This design was run with modified .lib files in place of the original ASAP7 PDK's. Gate delays, capacitances and power were changed (see the excerpt below), so these are not the results of the original ASAP7. The PDK's .lef, .gds and wire RC files are unchanged.

--- src/rtl/ram_trace_pkg.sv ---
// Shared constants and packet layout for the RAM bus trace path.
// Packet = {kind, addr, data, ublb}, 43 bits.
package ram_trace_pkg;

    localparam int RAM_AW = 23;
    localparam int RAM_DW = 16;
    localparam int PKT_W  = 2 + RAM_AW + RAM_DW + 2;

    localparam logic [1:0] PKT_ADDR  = 2'd0;
    localparam logic [1:0] PKT_READ  = 2'd1;
    localparam logic [1:0] PKT_WRITE = 2'd2;

    localparam logic [1:0] ST_IDLE  = 2'd0;
    localparam logic [1:0] ST_WAIT  = 2'd1;
    localparam logic [1:0] ST_BURST = 2'd2;

    typedef struct packed {
        logic [1:0]        kind;
        logic [RAM_AW-1:0] addr;
        logic [RAM_DW-1:0] data;
        logic [1:0]        ublb;
    } pkt_t;

    function automatic pkt_t make_pkt(input logic [1:0]        kind,
                                      input logic [RAM_AW-1:0] addr,
                                      input logic [RAM_DW-1:0] data,
                                      input logic [1:0]        ublb);
        pkt_t p;
        p.kind = kind;
        p.addr = addr;
        p.data = data;
        p.ublb = ublb;
        return p;
    endfunction

endpackage

--- src/rtl/ram_trace_fifo.sv ---
// Synchronous first-word-fall-through FIFO; the head is presented combinationally
// and reads as zero while empty. A push into a full FIFO is taken if a pop coincides.
module ram_trace_fifo #(
    parameter int WIDTH = 43,
    parameter int DEPTH = 16
) (
    input  logic             i_clk,
    input  logic             i_reset,
    input  logic             i_push,
    input  logic [WIDTH-1:0] i_data,
    input  logic             i_pop,
    output logic [WIDTH-1:0] o_data,
    output logic             o_full,
    output logic             o_empty,
    output logic             o_push_accept
);

    localparam int AW = (DEPTH > 1) ? $clog2(DEPTH) : 1;

    logic [WIDTH-1:0] r_mem [DEPTH];
    logic [AW-1:0]    r_wr_ptr;
    logic [AW-1:0]    r_rd_ptr;
    logic [AW:0]      r_count;
    logic             w_pop;
    logic             w_push;

    assign o_empty       = (r_count == '0);
    assign o_full        = (r_count == (AW+1)'(DEPTH));
    assign w_pop         = i_pop & ~o_empty;
    assign o_push_accept = ~o_full | w_pop;
    assign w_push        = i_push & o_push_accept;
    assign o_data        = o_empty ? '0 : r_mem[r_rd_ptr];

    // Storage carries no reset; the head is masked while empty instead.
    always_ff @(posedge i_clk) begin
        if (w_push) begin
            r_mem[r_wr_ptr] <= i_data;
        end
    end

    always_ff @(posedge i_clk) begin
        if (i_reset) begin
            r_wr_ptr <= '0;
            r_rd_ptr <= '0;
            r_count  <= '0;
        end else begin
            if (w_push) begin
                r_wr_ptr <= r_wr_ptr + AW'(1);
            end
            if (w_pop) begin
                r_rd_ptr <= r_rd_ptr + AW'(1);
            end
            case ({w_push, w_pop})
                2'b10:   r_count <= r_count + (AW+1)'(1);
                2'b01:   r_count <= r_count - (AW+1)'(1);
                default: r_count <= r_count;
            endcase
        end
    end

endmodule

--- src/rtl/ram_burst_tracker.sv ---
// Turns strobed RAM bus samples into ADDR/READ/WRITE trace packets via a FWFT FIFO.
// Build option: RAM_BURST_DROP_COUNT_EN adds a saturating 16-bit dropped-packet counter.
module ram_burst_tracker
    import ram_trace_pkg::*;
#(
    parameter int LATENCY    = 3,
    parameter int FIFO_DEPTH = 16
) (
    input  logic              mclk,
    input  logic              reset,
    input  logic [RAM_AW-1:0] filter_a,
    input  logic [RAM_DW-1:0] filter_d,
    input  logic [1:0]        filter_ublb,
    input  logic              filter_read,
    input  logic              filter_write,
    input  logic              filter_addr_latch,
    input  logic              filter_strobe,
    output logic              pkt_valid,
    input  logic              pkt_ready,
    output logic [1:0]        pkt_type,
    output logic [RAM_AW-1:0] pkt_addr,
    output logic [RAM_DW-1:0] pkt_data,
    output logic [1:0]        pkt_ublb,
    output logic              busy,
    output logic              overflow,
    input  logic              overflow_clear,
    output logic [15:0]       drop_count,
    output logic [1:0]        dbg_state
);

    // Handshake: a packet moves downstream on any cycle where pkt_valid && pkt_ready;
    // the head fields hold steady while pkt_valid && !pkt_ready.

    localparam logic [3:0] LAT_M1 = 4'(LATENCY - 1);

    logic [1:0]        r_state;
    logic [3:0]        r_wait_cnt;
    logic [RAM_AW-1:0] r_base;
    logic [RAM_AW-1:0] r_index;
    logic              r_overflow;

    logic              w_latch;
    logic              w_beat;
    logic [RAM_AW-1:0] w_beat_addr;
    logic              w_push;
    pkt_t              w_push_pkt;
    pkt_t              w_head_pkt;
    logic              w_pop;
    logic              w_full;
    logic              w_empty;
    logic              w_push_accept;
    logic              w_drop;

    assign w_latch     = filter_strobe & filter_addr_latch;
    assign w_beat      = filter_strobe & ~filter_addr_latch & (r_state == ST_BURST)
                       & (filter_read | filter_write);
    assign w_beat_addr = r_base + r_index;

    always_comb begin
        w_push     = 1'b0;
        w_push_pkt = '0;
        if (w_latch) begin
            w_push     = 1'b1;
            w_push_pkt = make_pkt(PKT_ADDR, filter_a, '0, filter_ublb);
        end else if (w_beat) begin
            w_push     = 1'b1;
            w_push_pkt = make_pkt(filter_write ? PKT_WRITE : PKT_READ,
                                  w_beat_addr, filter_d, filter_ublb);
        end
    end

    // A latch restarts the sequence from any state, including mid-burst.
    always_ff @(posedge mclk) begin
        if (reset) begin
            r_state    <= ST_IDLE;
            r_wait_cnt <= '0;
            r_base     <= '0;
            r_index    <= '0;
        end else if (filter_strobe) begin
            if (filter_addr_latch) begin
                r_base  <= filter_a;
                r_index <= '0;
                if (LATENCY == 1) begin
                    r_state <= ST_BURST;
                end else begin
                    r_wait_cnt <= LAT_M1;
                    r_state    <= ST_WAIT;
                end
            end else begin
                case (r_state)
                    ST_WAIT: begin
                        if (!filter_read && !filter_write) begin
                            r_state <= ST_IDLE;
                        end else if (r_wait_cnt == 4'd1) begin
                            r_state <= ST_BURST;
                        end else begin
                            r_wait_cnt <= r_wait_cnt - 4'd1;
                        end
                    end
                    ST_BURST: begin
                        if (filter_read || filter_write) begin
                            r_index <= r_index + RAM_AW'(1);
                        end else begin
                            r_state <= ST_IDLE;
                        end
                    end
                    default: r_state <= ST_IDLE;
                endcase
            end
        end
    end

    ram_trace_fifo #(
        .WIDTH (PKT_W),
        .DEPTH (FIFO_DEPTH)
    ) u_fifo (
        .i_clk         (mclk),
        .i_reset       (reset),
        .i_push        (w_push),
        .i_data        (w_push_pkt),
        .i_pop         (w_pop),
        .o_data        (w_head_pkt),
        .o_full        (w_full),
        .o_empty       (w_empty),
        .o_push_accept (w_push_accept)
    );

    assign pkt_valid = ~w_empty;
    assign w_pop     = pkt_valid & pkt_ready;
    assign w_drop    = w_push & ~w_push_accept;
    assign pkt_type  = w_head_pkt.kind;
    assign pkt_addr  = w_head_pkt.addr;
    assign pkt_data  = w_head_pkt.data;
    assign pkt_ublb  = w_head_pkt.ublb;
    assign busy      = (r_state != ST_IDLE);
    assign dbg_state = r_state;
    assign overflow  = r_overflow;

    // A drop outranks a simultaneous clear so the loss is never hidden.
    always_ff @(posedge mclk) begin
        if (reset) begin
            r_overflow <= 1'b0;
        end else if (w_drop) begin
            r_overflow <= 1'b1;
        end else if (overflow_clear) begin
            r_overflow <= 1'b0;
        end
    end

    always_ff @(posedge mclk) begin
        if (!reset) begin
            assert (!(w_drop && !w_full));
        end
    end

`ifdef RAM_BURST_DROP_COUNT_EN
    logic [15:0] r_drop_count;

    always_ff @(posedge mclk) begin
        if (reset) begin
            r_drop_count <= '0;
        end else if (w_drop) begin
            if (overflow_clear) begin
                r_drop_count <= 16'd1;
            end else if (r_drop_count != 16'hFFFF) begin
                r_drop_count <= r_drop_count + 16'd1;
            end
        end else if (overflow_clear) begin
            r_drop_count <= '0;
        end
    end

    assign drop_count = r_drop_count;
`else
    assign drop_count = '0;
`endif

endmodule
--- config.mk ---
export PLATFORM = asap7
export DESIGN_NAME = ram_burst_tracker
export DESIGN_NICKNAME = d
export VERILOG_FILES = /design/src/rtl/ram_trace_pkg.sv /design/src/rtl/ram_trace_fifo.sv /design/src/rtl/ram_burst_tracker.sv
export SDC_FILE = /design/constraint.sdc
export NUM_CORES = 1
export LEC_CHECK = 0
export BUFFER_PORTS_ARGS = -buffer_cell BUFx2_ASAP7_75t_R
export CAP_MARGIN = 20
export CELL_PAD_IN_SITES_DETAIL_PLACEMENT = 1
export CELL_PAD_IN_SITES_GLOBAL_PLACEMENT = 1
export CORE_MARGIN = 1
export CORE_UTILIZATION = 38
export CORNER = WC
export CTS_BUF_LIST = BUFx16f_ASAP7_75t_R
export DETAILED_ROUTE_END_ITERATION = 10
export GPL_ROUTABILITY_DRIVEN = 0
export PLACE_DENSITY_LB_ADDON = 0.1
export SLEW_MARGIN = 20
export SYNTH_ARGS = -nofsm -noshare
export SYNTH_HDL_FRONTEND = slang
export SYNTH_SLANG_ARGS = --single-unit
export WC_NLDM_LIB_FILES = /design/modified/asap7sc7p5t_AO_RVT_SS_nldm_211120.lib /design/modified/asap7sc7p5t_INVBUF_RVT_SS_nldm_220122.lib /design/modified/asap7sc7p5t_OA_RVT_SS_nldm_211120.lib /design/modified/asap7sc7p5t_SIMPLE_RVT_SS_nldm_211120.lib /design/modified/asap7sc7p5t_SEQ_RVT_SS_nldm_220123.lib
--- constraint.sdc ---
# times in ps, capacitances in fF
create_clock -name mclk -period 1170 [get_ports mclk]
set_clock_uncertainty 15 [all_clocks]
set_input_delay 175.5 -clock mclk [delete_from_list [all_inputs] [get_ports mclk]]
set_output_delay 175.5 -clock mclk [all_outputs]
set_load 1 [all_outputs]
--- asap7_excerpts/config.mk ---
# Some lines of asap7/config.mk
# The design's config.mk overrides what is set with ?=.
export DONT_USE_CELLS          = *x1p*_ASAP7* *xp*_ASAP7*
export DONT_USE_CELLS          += SDF* ICG*
export IO_PLACER_H             ?= M4
export IO_PLACER_V             ?= M5
export MIN_ROUTING_LAYER       ?= M2
export MIN_CLK_ROUTING_LAYER   ?= M4
export MAX_ROUTING_LAYER       ?= M7
--- asap7_excerpts/tech.lef ---
# Some lines of asap7/lef/asap7_tech_1x_201209.lef
LAYER M1
  TYPE ROUTING ;
  DIRECTION VERTICAL ;
  PITCH 0.036 ;
  WIDTH 0.018 ;
END M1
LAYER M2
  TYPE ROUTING ;
  DIRECTION HORIZONTAL ;
  WIDTH 0.018 ;
  PITCH 0.045 0.036 ;
END M2
LAYER M3
  TYPE ROUTING ;
  DIRECTION VERTICAL ;
  PITCH 0.036 ;
  WIDTH 0.018 ;
END M3
LAYER M4
  TYPE ROUTING ;
  DIRECTION HORIZONTAL ;
  PITCH 0.048 ;
  WIDTH 0.024 ;
END M4
LAYER M5
  TYPE ROUTING ;
  DIRECTION VERTICAL ;
  PITCH 0.048 ;
  WIDTH 0.024 ;
END M5
LAYER M6
  TYPE ROUTING ;
  DIRECTION HORIZONTAL ;
  PITCH 0.064 ;
  WIDTH 0.032 ;
END M6
LAYER M7
  TYPE ROUTING ;
  DIRECTION VERTICAL ;
  PITCH 0.064 ;
  WIDTH 0.032 ;
  TYPE ROUTING ;
  DIRECTION VERTICAL ;
END M7
# Some lines of asap7/lef/asap7sc7p5t_28_R_1x_220121a.lef
SITE asap7sc7p5t
  CLASS CORE ;
  SIZE 0.054 BY 0.270 ;
END asap7sc7p5t
--- asap7_excerpts/setRC.tcl ---
# Some lines of asap7/setRC.tcl
# Resistance in kohm and capacitance in fF, per um of wire. Final timing uses extracted values instead.
set_layer_rc -layer M2 -resistance 4.62311E-02 -capacitance 1.84542E-01
set_layer_rc -layer M3 -resistance 3.63251E-02 -capacitance 1.53955E-01
set_layer_rc -layer M4 -resistance 2.03083E-02 -capacitance 1.89434E-01
set_layer_rc -layer M5 -resistance 1.93005E-02 -capacitance 1.71593E-01
set_layer_rc -layer M6 -resistance 1.18619E-02 -capacitance 1.76146E-01
set_layer_rc -layer M7 -resistance 1.25311E-02 -capacitance 1.47030E-01
set_wire_rc -signal -resistance 3.23151E-02 -capacitance 1.73323E-01
set_wire_rc -clock -resistance 5.13971E-02 -capacitance 1.44549E-01
--- asap7_excerpts/modified/cells.lib ---
/* Modified .lib (not the original ASAP7 values) */
/* An excerpt, not the whole library; the values are the modified ones that the flow read. Cells:
   for some kinds of gate, the type with the most instances after synthesis of run 1. Some cells of
   the worst setup path after layout of run 1 are included. Some of that path's arcs have their
   delay table, with only the index points near the path's slews and loads. Of an arc's conditions,
   only those that set its delay on the path are kept. The other tables are samples, cut to their
   first index points. Units and nominal conditions, the same in each file, are given once. Other
   cells, attributes and tables are omitted. */
/* /design/modified/asap7sc7p5t_AO_RVT_SS_nldm_211120.lib (modified) */
library (asap7sc7p5t_AO_RVT_SS_nldm_211120) {
  delay_model : table_lookup;
  capacitive_load_unit (1,ff);
  leakage_power_unit : "1pW";
  time_unit : "1ps";
  voltage_unit : "1V";
  input_threshold_pct_fall : 50;
  input_threshold_pct_rise : 50;
  nom_voltage : 0.63;
  output_threshold_pct_fall : 50;
  output_threshold_pct_rise : 50;
  slew_lower_threshold_pct_fall : 10;
  slew_lower_threshold_pct_rise : 10;
  slew_upper_threshold_pct_fall : 90;
  slew_upper_threshold_pct_rise : 90;
  lu_table_template (delay_template_7x7_x1) {
    variable_1 : input_net_transition;
    variable_2 : total_output_net_capacitance;
  }
  power_lut_template (power_template_7x7_x1) {
    variable_1 : input_transition_time;
    variable_2 : total_output_net_capacitance;
  }
  cell (AO21x1_ASAP7_75t_R) {
    area : 0.08748;
    leakage_power () {
      value : 1659.39;
    }
    pin (Y) {
      direction : output;
      function : "(A1 * A2) + (B)";
      timing () {
        related_pin : "A1";
        timing_sense : positive_unate;
        timing_type : combinational;
        cell_rise (delay_template_7x7_x1) {
          index_1 ("5, 10, 20");
          index_2 ("0.72, 1.44");
          values ( \
            "17.4166, 21.1227", \
            "18.3078, 22.0162", \
            "20.0317, 23.7158" \
          );
        }
      }
      internal_power () {
        related_pin : "B";
        when : "(!A1 * !A2)";
        rise_power (power_template_7x7_x1) {
          index_1 ("5, 10");
          index_2 ("0.72, 1.44");
          values ( \
            "0.101558, 0.104889", \
            "0.0986161, 0.102077" \
          );
        }
      }
    }
    pin (A1) {
      direction : input;
      capacitance : 0.483636;
    }
    pin (A2) {
      direction : input;
      capacitance : 0.496557;
    }
    pin (B) {
      direction : input;
      capacitance : 0.497393;
    }
  }
}
/* /design/modified/asap7sc7p5t_INVBUF_RVT_SS_nldm_220122.lib (modified) */
library (asap7sc7p5t_INVBUF_RVT_SS_nldm_211120) {
  lu_table_template (delay_template_7x7_x1) {
    variable_1 : input_net_transition;
    variable_2 : total_output_net_capacitance;
  }
  cell (BUFx2_ASAP7_75t_R) {
    area : 0.0729;
    leakage_power () {
      value : 1263.55;
    }
    pin (Y) {
      direction : output;
      function : "A";
    }
    pin (A) {
      direction : input;
      capacitance : 0.43559;
    }
  }
  cell (BUFx6f_ASAP7_75t_R) {
    area : 0.1458;
    pin (Y) {
      direction : output;
      function : "A";
      timing () {
        related_pin : "A";
        timing_sense : positive_unate;
        timing_type : combinational;
        cell_fall (delay_template_7x7_x1) {
          index_1 ("80, 160");
          index_2 ("46.08, 92.16");
          values ( \
            "49.1141, 70.8325", \
            "57.6887, 79.3498" \
          );
        }
      }
    }
    pin (A) {
      direction : input;
      capacitance : 0.962546;
    }
  }
  cell (INVx1_ASAP7_75t_R) {
    area : 0.04374;
    leakage_power () {
      value : 523.297;
    }
    pin (Y) {
      direction : output;
      function : "!A";
    }
    pin (A) {
      direction : input;
      capacitance : 0.376198;
    }
  }
  cell (INVx3_ASAP7_75t_R) {
    area : 0.0729;
    pin (Y) {
      direction : output;
      function : "!A";
      timing () {
        related_pin : "A";
        timing_sense : negative_unate;
        timing_type : combinational;
        cell_fall (delay_template_7x7_x1) {
          index_1 ("160, 320");
          index_2 ("46.08, 92.16");
          values ( \
            "83.2944, 127.562", \
            "115.003, 165.527" \
          );
        }
      }
    }
    pin (A) {
      direction : input;
      capacitance : 1.06741;
    }
  }
}
/* /design/modified/asap7sc7p5t_OA_RVT_SS_nldm_211120.lib (modified) */
library (asap7sc7p5t_OA_RVT_SS_nldm_211120) {
  lu_table_template (delay_template_7x7_x1) {
    variable_1 : input_net_transition;
    variable_2 : total_output_net_capacitance;
  }
  cell (OA211x2_ASAP7_75t_R) {
    area : 0.11664;
    pin (Y) {
      direction : output;
      function : "(A1 * B * C) + (A2 * B * C)";
      timing () {
        related_pin : "B";
        timing_sense : positive_unate;
        timing_type : combinational;
        when : "(A1 * A2 * C)";
        cell_fall (delay_template_7x7_x1) {
          index_1 ("10, 20");
          index_2 ("1.44, 2.88");
          values ( \
            "53.8252, 59.9883", \
            "56.9958, 63.1563" \
          );
        }
      }
      timing () {
        related_pin : "C";
        timing_sense : positive_unate;
        timing_type : combinational;
        when : "(A1 * A2 * B)";
        cell_fall (delay_template_7x7_x1) {
          index_1 ("80, 160");
          index_2 ("1.44, 2.88");
          values ( \
            "81.9083, 88.0245", \
            "108.076, 114.676" \
          );
        }
      }
    }
    pin (A1) {
      direction : input;
      capacitance : 0.407266;
    }
    pin (A2) {
      direction : input;
      capacitance : 0.433263;
    }
    pin (B) {
      direction : input;
      capacitance : 0.328448;
    }
    pin (C) {
      direction : input;
      capacitance : 0.33764;
    }
  }
  cell (OA21x2_ASAP7_75t_R) {
    area : 0.10206;
    leakage_power () {
      value : 2296.03;
    }
    pin (Y) {
      direction : output;
      function : "(A1 * B) + (A2 * B)";
      timing () {
        related_pin : "A2";
        timing_sense : positive_unate;
        timing_type : combinational;
        cell_fall (delay_template_7x7_x1) {
          index_1 ("20, 40");
          index_2 ("1.44, 2.88");
          values ( \
            "39.8447, 45.0909", \
            "45.9847, 51.2046" \
          );
        }
      }
    }
    pin (A1) {
      direction : input;
      capacitance : 0.461705;
    }
    pin (A2) {
      direction : input;
      capacitance : 0.488632;
    }
    pin (B) {
      direction : input;
      capacitance : 0.478447;
    }
  }
}
/* /design/modified/asap7sc7p5t_SIMPLE_RVT_SS_nldm_211120.lib (modified) */
library (asap7sc7p5t_SIMPLE_RVT_SS_nldm_211120) {
  lu_table_template (delay_template_7x7_x1) {
    variable_1 : input_net_transition;
    variable_2 : total_output_net_capacitance;
  }
  power_lut_template (power_template_7x7_x1) {
    variable_1 : input_transition_time;
    variable_2 : total_output_net_capacitance;
  }
  cell (AND3x1_ASAP7_75t_R) {
    area : 0.08748;
    leakage_power () {
      value : 874.524;
    }
    pin (Y) {
      direction : output;
      function : "(A * B * C)";
      timing () {
        related_pin : "A";
        timing_sense : positive_unate;
        timing_type : combinational;
        cell_rise (delay_template_7x7_x1) {
          index_1 ("5, 10");
          index_2 ("0.72, 1.44");
          values ( \
            "24.5959, 29.0702", \
            "25.5243, 29.9723" \
          );
        }
      }
    }
    pin (A) {
      direction : input;
      capacitance : 0.460881;
    }
    pin (B) {
      direction : input;
      capacitance : 0.429352;
    }
    pin (C) {
      direction : input;
      capacitance : 0.428688;
    }
  }
  cell (MAJx2_ASAP7_75t_R) {
    area : 0.13122;
    leakage_power () {
      value : 1695.11;
    }
    pin (Y) {
      direction : output;
      function : "(A * B) + (A * C) + (B * C)";
      timing () {
        related_pin : "A";
        timing_sense : positive_unate;
        timing_type : combinational;
        cell_rise (delay_template_7x7_x1) {
          index_1 ("5, 10");
          index_2 ("1.44, 2.88, 5.76");
          values ( \
            "20.2944, 24.0637, 30.591", \
            "21.2707, 25.0294, 31.5647" \
          );
        }
      }
    }
    pin (A) {
      direction : input;
      capacitance : 0.522527;
    }
    pin (B) {
      direction : input;
      capacitance : 0.983456;
    }
    pin (C) {
      direction : input;
      capacitance : 0.829664;
    }
  }
  cell (NAND2x1_ASAP7_75t_R) {
    area : 0.08748;
    leakage_power () {
      value : 907.711;
    }
    pin (Y) {
      direction : output;
      function : "(!A) + (!B)";
      timing () {
        related_pin : "A";
        timing_sense : negative_unate;
        timing_type : combinational;
        cell_rise (delay_template_7x7_x1) {
          index_1 ("5, 10");
          index_2 ("0.72, 1.44");
          values ( \
            "15.5491, 20.4795", \
            "17.257, 22.2298" \
          );
        }
      }
      internal_power () {
        related_pin : "B";
        rise_power (power_template_7x7_x1) {
          index_1 ("5, 10, 20");
          index_2 ("0.72, 1.44");
          values ( \
            "0.123867, 0.127742", \
            "0.11878, 0.123631", \
            "0.11483, 0.117446" \
          );
        }
      }
    }
    pin (A) {
      direction : input;
      capacitance : 0.619682;
    }
    pin (B) {
      direction : input;
      capacitance : 0.619377;
    }
  }
  cell (NOR2x1_ASAP7_75t_R) {
    area : 0.08748;
    leakage_power () {
      value : 1623.04;
    }
    pin (Y) {
      direction : output;
      function : "(!A * !B)";
      timing () {
        related_pin : "A";
        timing_sense : negative_unate;
        timing_type : combinational;
        cell_rise (delay_template_7x7_x1) {
          index_1 ("5, 10, 20");
          index_2 ("0.72, 1.44, 2.88");
          values ( \
            "14.7814, 19.7105, 29.4611", \
            "16.5114, 21.4771, 31.2678", \
            "19.5063, 24.5091, 34.3594" \
          );
        }
      }
    }
    pin (A) {
      direction : input;
      capacitance : 0.620535;
    }
    pin (B) {
      direction : input;
      capacitance : 0.630732;
    }
  }
  cell (OR3x1_ASAP7_75t_R) {
    area : 0.08748;
    leakage_power () {
      value : 684.992;
    }
    pin (Y) {
      direction : output;
      function : "(A) + (B) + (C)";
      timing () {
        related_pin : "B";
        timing_sense : positive_unate;
        timing_type : combinational;
        cell_fall (delay_template_7x7_x1) {
          index_1 ("20, 40, 80");
          index_2 ("0.72, 1.44");
          values ( \
            "38.3203, 42.9571", \
            "41.9763, 46.6254", \
            "48.2752, 53.1111" \
          );
        }
      }
    }
    pin (A) {
      direction : input;
      capacitance : 0.356966;
    }
    pin (B) {
      direction : input;
      capacitance : 0.332087;
    }
    pin (C) {
      direction : input;
      capacitance : 0.332426;
    }
  }
  cell (TIELOx1_ASAP7_75t_R) {
    area : 0.04374;
    leakage_power () {
      value : 1.44793;
    }
    pin (L) {
      direction : output;
      function : "0";
    }
  }
  cell (XNOR2x2_ASAP7_75t_R) {
    area : 0.16038;
    leakage_power () {
      value : 3083.16;
    }
    pin (Y) {
      direction : output;
      function : "(A * B) + (!A * !B)";
      timing () {
        related_pin : "A";
        timing_sense : positive_unate;
        timing_type : combinational;
        when : "B";
        cell_rise (delay_template_7x7_x1) {
          index_1 ("5, 10");
          index_2 ("1.44, 2.88, 5.76");
          values ( \
            "26.7475, 31.6838, 40.2128", \
            "27.8575, 32.7955, 41.3254" \
          );
        }
      }
    }
    pin (A) {
      direction : input;
      capacitance : 0.640556;
    }
    pin (B) {
      direction : input;
      capacitance : 0.609742;
    }
  }
}
/* /design/modified/asap7sc7p5t_SEQ_RVT_SS_nldm_220123.lib (modified) */
library (asap7sc7p5t_SEQ_RVT_SS_nldm_220123) {
  lu_table_template (delay_template_7x7) {
    variable_1 : input_net_transition;
    variable_2 : total_output_net_capacitance;
  }
  power_lut_template (passive_power_template_7x1) {
    variable_1 : input_transition_time;
  }
  cell (DFFHQNx1_ASAP7_75t_R) {
    area : 0.2916;
    leakage_power () {
      value : 2046.36;
    }
    pin (QN) {
      direction : output;
      function : "IQN";
    }
    pin (CLK) {
      direction : input;
      capacitance : 0.30818;
      internal_power () {
        when : "(!D * !QN)";
        fall_power (passive_power_template_7x1) {
          index_1 ("5, 10");
          values ( \
            "0.573154, 0.570483" \
          );
        }
      }
    }
    pin (D) {
      direction : input;
      capacitance : 0.362061;
    }
    ff (IQN,IQNN) {
      clocked_on : "CLK";
      next_state : "!D";
    }
  }
  cell (DFFHQNx3_ASAP7_75t_R) {
    area : 0.32076;
    pin (QN) {
      direction : output;
      function : "IQN";
      timing () {
        related_pin : "CLK";
        timing_sense : non_unate;
        timing_type : rising_edge;
        cell_rise (delay_template_7x7) {
          index_1 ("10, 20");
          index_2 ("23.04, 46.08");
          values ( \
            "105.351, 140.748", \
            "107.862, 143.26" \
          );
        }
      }
    }
    pin (CLK) {
      direction : input;
      capacitance : 0.308757;
    }
    pin (D) {
      direction : input;
      capacitance : 0.362278;
    }
    ff (IQN,IQNN) {
      clocked_on : "CLK";
      next_state : "!D";
    }
  }
}
Results with the modified .lib:
Word level (Yosys, flattened, before mapping)
Memories as Yosys holds them, arrays and structs flattened. A register that Yosys moved wholly into a read port is not among the register bits.
Index checks and enable logic that the tools add are counted.
{"block": "totals", "elab_cells": 80, "latch_bits": 0, "inputBits": 49, "ff_bits": 66, "ram_bits": 688, "mem_count": 1, "rom_bits": 0}
{"block": "classes", "n_shift": 0, "reduce_logical": 15, "magnitude_cmp": 0, "n_addsub": 7, "n_mul": 0, "bitwise_logic": 14, "n_eq_ne": 10, "div_mod_pow": 0, "muxes": 25}
{"memory": "u_fifo.r_mem", "depth": 16, "word_bits": 43, "rd": 1, "rd_ports_with_merged_regs": 1, "write_ports": 1, "line_no": "ram_trace_fifo.sv:20", "source": "logic [WIDTH-1:0] r_mem [DEPTH];"}
{"cell": "$mux W43", "count": 3}
{"cell": "$mux W23", "count": 3}
{"cell": "$mux W4", "count": 6}
{"cell": "$add A23 B1 Y23 const B", "count": 1}
{"cell": "$add A23 B23 Y23", "count": 1}
{"cell": "$reduce_bool A2 Y1", "count": 6}
{"cell": "$mux W2", "count": 5}
{"cell": "$pmux W5 S2", "count": 1}
{"cell": "$add A4 B1 Y4 const B", "count": 2}
{"cell": "$and A1 B1 Y1", "count": 8}
{"cell": "$mux W1", "count": 6}
{"cell": "$reduce_and A3 Y1", "count": 2}
{"cell": "$add A5 B1 Y5 const B", "count": 1}
{"cell": "$eq A5 B5 Y1 const B", "count": 1}
{"cell": "$logic_not A5 Y1", "count": 1}
{"cell": "$sub A5 B1 Y5 const B", "count": 1}
{"cell": "$eq A2 B1 Y1 const B", "count": 2}
{"cell": "$eq A2 B2 Y1 const B", "count": 2}
{"cell": "$eq A4 B1 Y1 const B", "count": 1}
{"cell": "$ne A2 B2 Y1 const B", "count": 2}
{"cell": "$ne A4 B4 Y1 const B", "count": 1}
{"cell": "$not A1 Y1", "count": 4}
{"cell": "$pmux W2 S2", "count": 1}
{"cell": "$reduce_and A4 Y1", "count": 1}
{"cell": "other kinds (7)", "count": 9}

Depth between registers and ports, before layout
Gate-level depths: netlist of run 1.
{"block": "depth", "word_depth": 9, "depth_mapped": 13, "mapped_depth_nobuf": 11}

Hierarchy
Synthesis of run 1 repeated with hierarchy kept, for this count alone.
{"block": "unflattened", "cells_unflattened": 4811, "hier_area_um2": 573.242}
{"module": "ram_trace_fifo", "area_each_um2": 507.617, "cells_per_inst": 4265, "seq_area_each_um2": 205.578, "instances": 1}
{"module": "ram_burst_tracker", "area_each_um2": 65.625, "cells_per_inst": 546, "seq_area_each_um2": 15.455, "instances": 1}

Worst setup path before layout of run 1
OpenSTA, ideal clock, no wires.
{"block": "synth_timing", "kind": "input to register", "start": "in filter_strobe", "end": "reg u_fifo.r_count[2]", "required_ps": 1137.0, "stages": 12, "path_slack_ps": 591.9, "path_buffers": 2, "t_arrival_ps": 545.1, "setup_time_ps": 18.0, "cell_sequence": "BUFx2 OA21x2 AO32x1 BUFx2 NOR2x1 FAx1 INVx1 FAx1 AO21x1 OA211x2 OR4x1 INVx1"}
{"block": "synth_between", "elab_chain_cells": 8, "word_cells_on_any_way": 11, "classes_between": "2 x eq/ne; 3 x mux; 5 x bitwise; 1 x reduce/logical"}
{"item": "start, declared", "line_no": "ram_burst_tracker.sv:17", "source": "input logic filter_strobe,"}
{"item": "$and A1 B1 Y1 (2 in a row)", "line_no": "ram_burst_tracker.sv:55", "source": "assign w_beat = filter_strobe & ~filter_addr_latch & (r_state == ST_BURST)"}
{"item": "$and A1 B1 Y1", "line_no": "ram_burst_tracker.sv:56", "source": "& (filter_read | filter_write);"}
{"item": "$mux W1", "line_no": "ram_burst_tracker.sv:65", "source": "end else if (w_beat) begin"}
{"item": "$mux W1 *", "line_no": "ram_burst_tracker.sv:62", "source": "if (w_latch) begin"}
{"item": "$and A1 B1 Y1 *", "line_no": "ram_trace_fifo.sv:31", "source": "assign w_push = i_push & o_push_accept;"}
{"item": "$eq A2 B1 Y1 or $eq A2 B2 Y1 (tied branches)", "line_no": "ram_trace_fifo.sv:53", "source": "case ({w_push, w_pop})"}
{"item": "$pmux W5 S2 or $reduce_bool A2 Y1 (tied branches)"}
{"item": "end signal, assigned", "line_no": "ram_trace_fifo.sv:54", "source": "2'b10: r_count <= r_count + (AW+1)'(1);"}
{"item": "end signal, assigned", "line_no": "ram_trace_fifo.sv:55", "source": "2'b01: r_count <= r_count - (AW+1)'(1);"}
{"item": "end signal, assigned", "line_no": "ram_trace_fifo.sv:56", "source": "default: r_count <= r_count;"}
{"item": "end, declared", "line_no": "ram_trace_fifo.sv:23", "source": "logic [AW:0] r_count;"}
Mark *: on every way between the ends. The rest lies on a longest branch, timed or not.
A chain may end at the register's enable or synchronous reset.

Use of the excerpt's cells after synthesis of run 1
{"lib_cell": "DFFHQNx1", "count": 758, "total_area_um2": 221.033}
{"lib_cell": "NAND2x1", "count": 598, "total_area_um2": 52.313}
{"lib_cell": "AO21x1", "count": 528, "total_area_um2": 46.189}
{"lib_cell": "OA21x2", "count": 437, "total_area_um2": 44.600}
{"lib_cell": "BUFx2", "count": 424, "total_area_um2": 30.910}
{"lib_cell": "INVx1", "count": 389, "total_area_um2": 17.015}
{"lib_cell": "OA211x2", "count": 374, "total_area_um2": 43.623}
{"lib_cell": "NOR2x1", "count": 221, "total_area_um2": 19.333}
{"lib_cell": "OR3x1", "count": 179, "total_area_um2": 15.659}
{"lib_cell": "AND3x1", "count": 145, "total_area_um2": 12.685}
{"lib_cell": "XNOR2x2", "count": 29, "total_area_um2": 4.651}
{"lib_cell": "MAJx2", "count": 19, "total_area_um2": 2.493}
{"lib_cell": "BUFx6f", "count": 1, "total_area_um2": 0.146}
{"lib_cell": "TIELOx1", "count": 1, "total_area_um2": 0.044}
{"lib_cell": "types not in the excerpt (28)", "count": 332, "total_area_um2": 35.196}
{"lib_cell": "total", "count": 4435, "total_area_um2": 545.890}

Cell delays on the worst setup path of the routed design of run 1
Loads are pin plus wire capacitance. Wire resistance can move a delay away from a plain table lookup.
{"block": "layout_path_start", "kind": "register to output", "launch_clk_at_ps": 63.6}
{"lib_cell": "DFFHQNx3", "pins": "CLK to QN", "edge_in_out": "rise to rise", "wire_delay_in_ps": 0.0, "input_slew_ps": 11.7, "load_cap_fF": 41.34, "arc_delay_ps": 126.7}
{"lib_cell": "INVx3", "pins": "A to Y", "edge_in_out": "rise to fall", "wire_delay_in_ps": 6.2, "input_slew_ps": 166.3, "load_cap_fF": 49.01, "arc_delay_ps": 68.7}
{"lib_cell": "BUFx6f", "pins": "A to Y", "edge_in_out": "fall to fall", "wire_delay_in_ps": 5.9, "input_slew_ps": 132.3, "load_cap_fF": 72.84, "arc_delay_ps": 50.4}
{"lib_cell": "OA211x2", "pins": "C to Y", "edge_in_out": "fall to fall", "wire_delay_in_ps": 38.9, "input_slew_ps": 143.2, "load_cap_fF": 0.51, "arc_delay_ps": 98.4}
{"lib_cell": "OR3x1", "pins": "B to Y", "edge_in_out": "fall to fall", "wire_delay_in_ps": 0.0, "input_slew_ps": 23.2, "load_cap_fF": 0.50, "arc_delay_ps": 37.5}
{"lib_cell": "OA211x2", "pins": "B to Y", "edge_in_out": "fall to fall", "wire_delay_in_ps": 0.0, "input_slew_ps": 15.6, "load_cap_fF": 0.57, "arc_delay_ps": 51.9}
{"lib_cell": "OA21x2", "pins": "A2 to Y", "edge_in_out": "fall to fall", "wire_delay_in_ps": 0.0, "input_slew_ps": 21.9, "load_cap_fF": 2.82, "arc_delay_ps": 45.1}
{"lib_cell": "BUFx2", "pins": "A to Y", "edge_in_out": "fall to fall", "wire_delay_in_ps": 1.0, "input_slew_ps": 25.0, "load_cap_fF": 1.18, "arc_delay_ps": 19.6}
{"block": "layout_path_end", "t_arrival_ps": 614.0, "required_ps": 979.5, "path_slack_ps": 365.5}

Results with the modified .lib:
==> flow_summary.ini, run 1 <==
[status]
status = complete, no violations

[placed_design]
dpl.hpwl_mm = 8.23
port-buffer-count = 96
placed_area_um2 = 538

[clock_network]
clock_path_buffers = 3
clk_pin_slew_ps = 12
ctsResizeCount = 0
cts_inserted_buffers = 48
clk_latency_ps = 65
cts.htree.levels = 2
cts-root-buf = BUFx16f
clock-sinks = 758
post-cts-setup-buffers = 0
cts_hold_buf = 0
cts_tree = done

[global_routing]
first_global_vias = 33500
grt_max_degree = 107
use_m4_pct = 1.54
use_m3_pct = 20.4
grt_pass1_wl_mm = 20.3
use_m2_pct = 26.2
grt.overflow.total = 0
grt-busiest-layer = M2
globalRouteTotalUtil_pct = 10.2

[worst_setup_path]
r2r-start = dbg_state[1]
worstSetupPathType = flop to output pin
cp-end-kind = output pin
cp.required_ps = 980
reg2reg_slack_ps = 562
reg2reg_depth = 9
regToRegEndpoint = u_fifo.r_mem[10][30]
crit_path_max_fanout = 105
cp-start-kind = flop
worstPathArrival_ps = 614

[min_path]
min_to = u_fifo.r_mem[15][1]
hold_depth = 2
hold_start = u_fifo.r_mem[15][1]
hold_path_class = flop to flop

[detailed_routing]
drt-pass1-iter-count = 4
drt-initial-drc-count = 728
drc = 0
post_drt_wl_per_cell_um = 3.03
vias = 37700
wl_mm = 14.0
drtAntennaViolNets = 0
vias_per_cell = 8.17

[synth]
ys_warn_count = 1
ys_seq_elements = 758
seq_area_frac_synth_pct = 40.5
ys_types = 42
syn_inst = 4435
synth_area_um2 = 546
syn_avg_cell_area_um2 = 0.123

[sta]
fin_crit_sh_pct = 68.8
finalHoldViolations = 0
tns_ps = 0
slew_violations = 0
rsz0062_at_grt = no
slew_headroom_pct = 28.0
worstMarginPinSlew_ps = 230
max_freq_mhz = 1240
hold_ws_ps = 45.2
fin_crit_ps = 804
setup_viol = 0

[layout]
synthToLayoutAreaGrowth_pct = 2.06
drive_gt1_share_pct = 31.3
final_cell_mix = DFFHQNx1 (754), NAND2x1 (598), AO21x1 (528), OA21x2 (437), INVx1 (400)
stdcell_area_um2 = 557
antenna_cells = 0
nets = 4279
final_common_cell = DFFHQNx1

[floorplan]
die_h_um = 39.9
design.die.area_um2 = 1590
die_w_um = 39.9
fp-row-count = 140
core-area_um2 = 1430
ios = 113
start_util_pct = 38.2

[power]
vdd.ir_drop.worst_v = 0.00124
p_leak_nw = 5830
power_density_nw_per_um2 = 3230

[job]
maxCapViolations = 0
[report_power, final]
group          switching, mW  internal (mW)  total, mW
clock                  0.182          0.206      0.388
combinational          0.192          0.323      0.519
sequential            0.0273          0.865      0.893
[layout make-up]
type | count | area, µm²
fill | 8578 | 874
multi-input combinational | 2860 | 277
sequential | 758 | 221
inverter | 389 | 17.1
clock buffer | 49 | 15.7
timing repair buffer | 154 | 12.5
tap | 351 | 10.2
clock inverter | 41 | 3.19
tie | 16 | 0.700
[registers in the layout, summed over array words and instances, names as in the netlist, named ones only]
name and cells:
u_fifo.r_count 5, u_fifo.r_mem 688, overflow 1, u_fifo.r_rd_ptr 4, u_fifo.r_wr_ptr 4, r_base 23, r_index 23, r_wait_cnt 4
dbg_state 2
[cells by family (layout without fill, tap and decap cells)]
kind of cell    count (synthesis)  after routing  synth area share [%]
compound gates               1408           1408                  26.3
other cells                     1             16               0.00801
flops                         758            758                  40.5
buf+inv                       816            633                  8.84
fa+ha+maj                      22             22                 0.569
xor+xnor                       53             53                  1.56
simple gates                 1377           1377                  22.2
[worst max-delay path, stage by stage, from the launching register on]
cell and delay, ps:
DFFHQNx3 127, INVx3 69, BUFx6f 50, OA211x2 98
OR3x1 38, OA211x2 52, OA21x2 45, BUFx2 20
[metrics by stage]
stage | setup slack (ps) | power (mW) | std cells | util [%]
floorplan | 592 | 1.35 | 4450 | -
global placement | 403 | 1.43 | 4528 | 37.6
detailed placement | 400 | 1.43 | 4528 | 37.6
CTS | 372 | 1.81 | 4618 | 38.9
global route | 335 | 1.85 | 4618 | 38.9
finish | 366 | 1.80 | 4618 | 38.9
[how the worst max path moves through the flow]
| stage | startpoint | cells after the start | slack (ps) | endpoint |
|---|---|---|---|---|
| 3_5_place_dp | filter_strobe | 10 | 400 | u_fifo.r_mem[10][30] |
| 6_report | flop | 7 | 366 | pkt_addr[14] |
| 3_3_place_gp | filter_strobe | 10 | 403 | u_fifo.r_mem[10][29] |
| 2_1_floorplan | filter_strobe | 12 | 592 | u_fifo.r_count[2] |
| 4_1_cts | flop | 7 | 372 | pkt_addr[14] |
| 5_1_grt | flop | 7 | 335 | pkt_addr[19] |
[routing by layer]
metal | vias up | routed length [µm] | share of wire (%)
M1 | 14300 | - | -
M2 | 22000 | 6470 | 46
M3 | 1179 | 6620 | 47
M4 | 165 | 696 | 5.0
M5 | 0 | 210 | 1.5
M6 | 0 | 0 | 0
M7 | - | 0 | 0
[synthesized netlist by cell type]
master      n  area (µm²)
OA33x2      1       0.146
AOI22x1     1       0.146
OR5x1       2       0.233
OR2x2      66        5.77
AND3x2      1       0.102
AO221x1     2       0.292
AND2x4      1       0.146
XNOR2x2    29        4.65
BUFx2     424        30.9
AO32x1     18        2.10
OR5x2       1       0.131
NOR3x1      3       0.481
AO21x1    528        46.2
OA31x2      1       0.219
OR2x4       1       0.117
OR4x2       4       0.467
AND2x2    133        11.6
OR4x1      12        1.22
NAND2x1   598        52.3
OA22x2      2       0.292
AND3x1    145        12.7
AND4x1     10        1.02
AOI21x1    17        1.98
MAJx2      19        2.49
INVx1     389        17.0
OAI21x1    16        1.87
OA21x2    437        44.6
OAI22x1     2       0.292
DFFHQNx1  758         221
OA221x2     3       0.700
AO211x2     2       0.467
XOR2x2     24        3.85
FAx1        3       0.612
AOI211x1    2       0.350
AOI221x1    1       0.204
BUFx6f      1       0.146
OA222x2     1       0.175
TIELOx1     1      0.0437
OA211x2   374        43.6
BUFx3       2       0.175
NOR2x1    221        19.3
OR3x1     179        15.7
Power figures use the tool's default switching activity.
==> run 2: changes to the inputs <==
Settings changed: ABC_AREA set to 1.
Clock period 1170 ps to 829 ps, I/O delays scaled along.
Results with the modified .lib:
==> run 2 against run 1 <==
Against the previous run:
- utilization up 0.50 points
- clock power up 45%
- global-route usage down 0.084 points
- register-to-register slack worse by 210 ps
- count of clock-buffer cells in the layout up 2
- largest power group unchanged
==> flow_summary.ini, run 2 <==
[synth]
synthTopCellsByArea = DFFHQNx1 (40%), NOR2x1 (13%), AO21x1 (9.0%)
synth_area_um2 = 556
synth.top_cells.by_count = NOR2x1 (840), DFFHQNx1 (758), AO21x1 (572), OA21x2 (462), AOI21x1 (411)
ys_warn_count = 1
netlist.area_leader.share_pct = 39.8
synthAdderAreaFrac_pct = 0.323
synth_xor_area_share_pct = 1.13
ys_types = 44
ys_async_sr_fraction_pct = 0
seq_area_frac_synth_pct = 39.8
yosysTopAreaCell = DFFHQNx1
synth_ff_type = DFFHQNx1
synth_comb_area_leader = compound AO/OA/AOI/OAI gates
ys_seq_elements = 758
synth_most_common_cell = NOR2x1
synth_compound_area_share_pct = 30.0
syn_avg_cell_area_um2 = 0.126
syn_inst = 4413
yosys.area_share.simple_pct = 20.8

[global_routing]
first_global_vias = 33600
grt_max_degree = 120
grt_pass1_wl_mm = 20.3
globalRouteTotalUtil_pct = 10.1
grt.overflow.total = 0

[sta]
setup_slack_ps = 169
setup_viol = 0
fin_crit_ps = 660
fin_crit_sh_pct = 79.6
tns_ps = 0
rsz0062_at_grt = no
slew_violations = 0
finalHoldViolations = 0
slew_headroom_pct = 20.3
worstMarginPinSlew_ps = 255
max_freq_mhz = 1510

[worst_setup_path]
cpPeakStageDelay_ps = 127
cp-end-kind = output pin
cp_slowest_cell = DFFHQNx3
r2r-start = dbg_state[0]
cp-start-kind = flop
cp_top_family = buffers and inverters
crit_path_max_fanout = 53
crit_top_cell = OA21x2
crit_cells = 8
worstSetupPathType = flop to output pin
worstPathArrival_ps = 521
crit_end = pkt_addr[15]
crit_chain = INVx4 > BUFx3 > OA21x2 > OA21x2 > AOI211x1 > OR3x1 > AOI21x1 > BUFx2
reg2reg_slack_ps = 349
reg2reg_depth = 10
cp.required_ps = 690
worst-path-buf-inv = 3
regToRegEndpoint = u_fifo.r_mem[10][34]

[layout]
synthToLayoutAreaGrowth_pct = 3.12
nets = 4332
postLayoutCoreUtil_pct = 39.4
antenna_cells = 0
largest_reg_flops = 688
largestRegisters = u_fifo.r_mem (688), r_base (23), r_index (23)
drive_gt1_share_pct = 20.7
final_common_cell = NOR2x1
top_register = u_fifo.r_mem
final_cell_mix = NOR2x1 (840), DFFHQNx1 (754), AO21x1 (572), OA21x2 (462), AOI21x1 (411)

[power]
p_leak_nw = 6140
vdd.ir_drop.worst_v = 0.00237
power_density_nw_per_um2 = 4340

[placed_design]
dp_slack_ps = 239
port-buffer-count = 96
dpl.hpwl_mm = 8.29

[clock_network]
cts_inserted_buffers = 48
clock_path_buffers = 3
cts.htree.levels = 2
cts_hold_buf = 0
clk_pin_slew_ps = 11
clock-sinks = 758
ctsResizeCount = 0
cts-root-buf = BUFx16f
cts_tree = done
post-cts-setup-buffers = 0
clk_latency_ps = 64

[floorplan]
design.die.area_um2 = 1620
ios = 113
die_w_um = 40.2
start_util_pct = 38.2
core-area_um2 = 1450
fp-row-count = 141
die_h_um = 40.2

[min_path]
hold_start = r_base[22]
hold_path_class = flop to flop
hold_depth = 2

[status]
status = complete, no violations

[detailed_routing]
drt-pass1-iter-count = 4
post_drt_wl_per_cell_um = 2.97
vias_per_cell = 7.89
drt-initial-drc-count = 586
vias = 36800
wl_mm = 13.9
drc = 0
drtAntennaViolNets = 0

[job]
maxCapViolations = 0
[run 2: changes by cell type in the layout (fill, tap and decap cells not counted), sizes merged, moves of 75 or more]
| cell | change |
|---|---|
| NOR2 | +626 |
| NAND2 | -438 |
| AOI21 | +394 |
| OA211 | -369 |
| AND3 | -78 |
| INV | -75 |
[run 2: per-stage QoR]
step	instance area (µm²)	hold slack, ps	power, mW	cells
6_report	573	47.9	2.49	4670
3_5_place_dp	553	47.9	1.94	4581
4_1_cts	573	48.5	2.50	4668
2_1_floorplan	556	45.5	1.84	4428
5_1_grt	573	50.1	2.56	4670
3_3_place_gp	551	47.6	1.94	4568
[run 2: area by class of cell]
cell class / count / area [µm²]
clock buffer: 51 / 16.4
tap: 353 / 10.3
clock inverter: 36 / 2.92
multi-input combinational: 2961 / 291
fill: 8580 / 880
inverter: 318 / 14.1
tie: 16 / 0.700
timing repair buffer: 177 / 16.9
sequential: 758 / 221
[run 2: logic make-up (layout without fill, tap and decap cells)]
group	count (synthesis)	after routing
DFF	758	758
and+or+nand+nor	1298	1298
adders and majority gates	12	12
xor gates and xnor gates	38	38
other	1	16
AOI/OAI and AO/OA	1613	1613
buffers and inverters	693	582
[run 2: layer usage]
| metal | up-vias | track usage (%) | wire length, µm |
|---|---|---|---|
| M7 | - | 0 | 0 |
| M6 | 0 | 0 | 0 |
| M5 | 0 | 1.01 | 169 |
| M4 | 143 | 1.60 | 650 |
| M3 | 1024 | 19.9 | 6470 |
| M2 | 21500 | 26.4 | 6570 |
| M1 | 14200 | - | - |
[run 2: worst min-delay path by stage]
stage and to:
2_1_floorplan r_index[10], 3_5_place_dp r_base[22], 4_1_cts r_base[22], 5_1_grt r_base[22]
3_3_place_gp r_base[22], 6_report r_base[22]
[run 2: where the power goes]
| part | total [mW] | switching [mW] | leakage (nW) | internal [mW] |
|---|---|---|---|---|
| registers | 1.27 | 0.0349 | 1530 | 1.23 |
| clock network | 0.564 | 0.260 | 271 | 0.303 |
| logic | 0.655 | 0.302 | 4340 | 0.349 |
| total | 2.49 | 0.598 | 6140 | 1.88 |
[run 2: worst min-delay path: cells and delay by family (launching register included)]
| kind | cells | cell delay, ps |
|---|---|---|
| flops | 1 | 49 |
| compound gates | 1 | 19 |
| buf+inv | 1 | 7 |
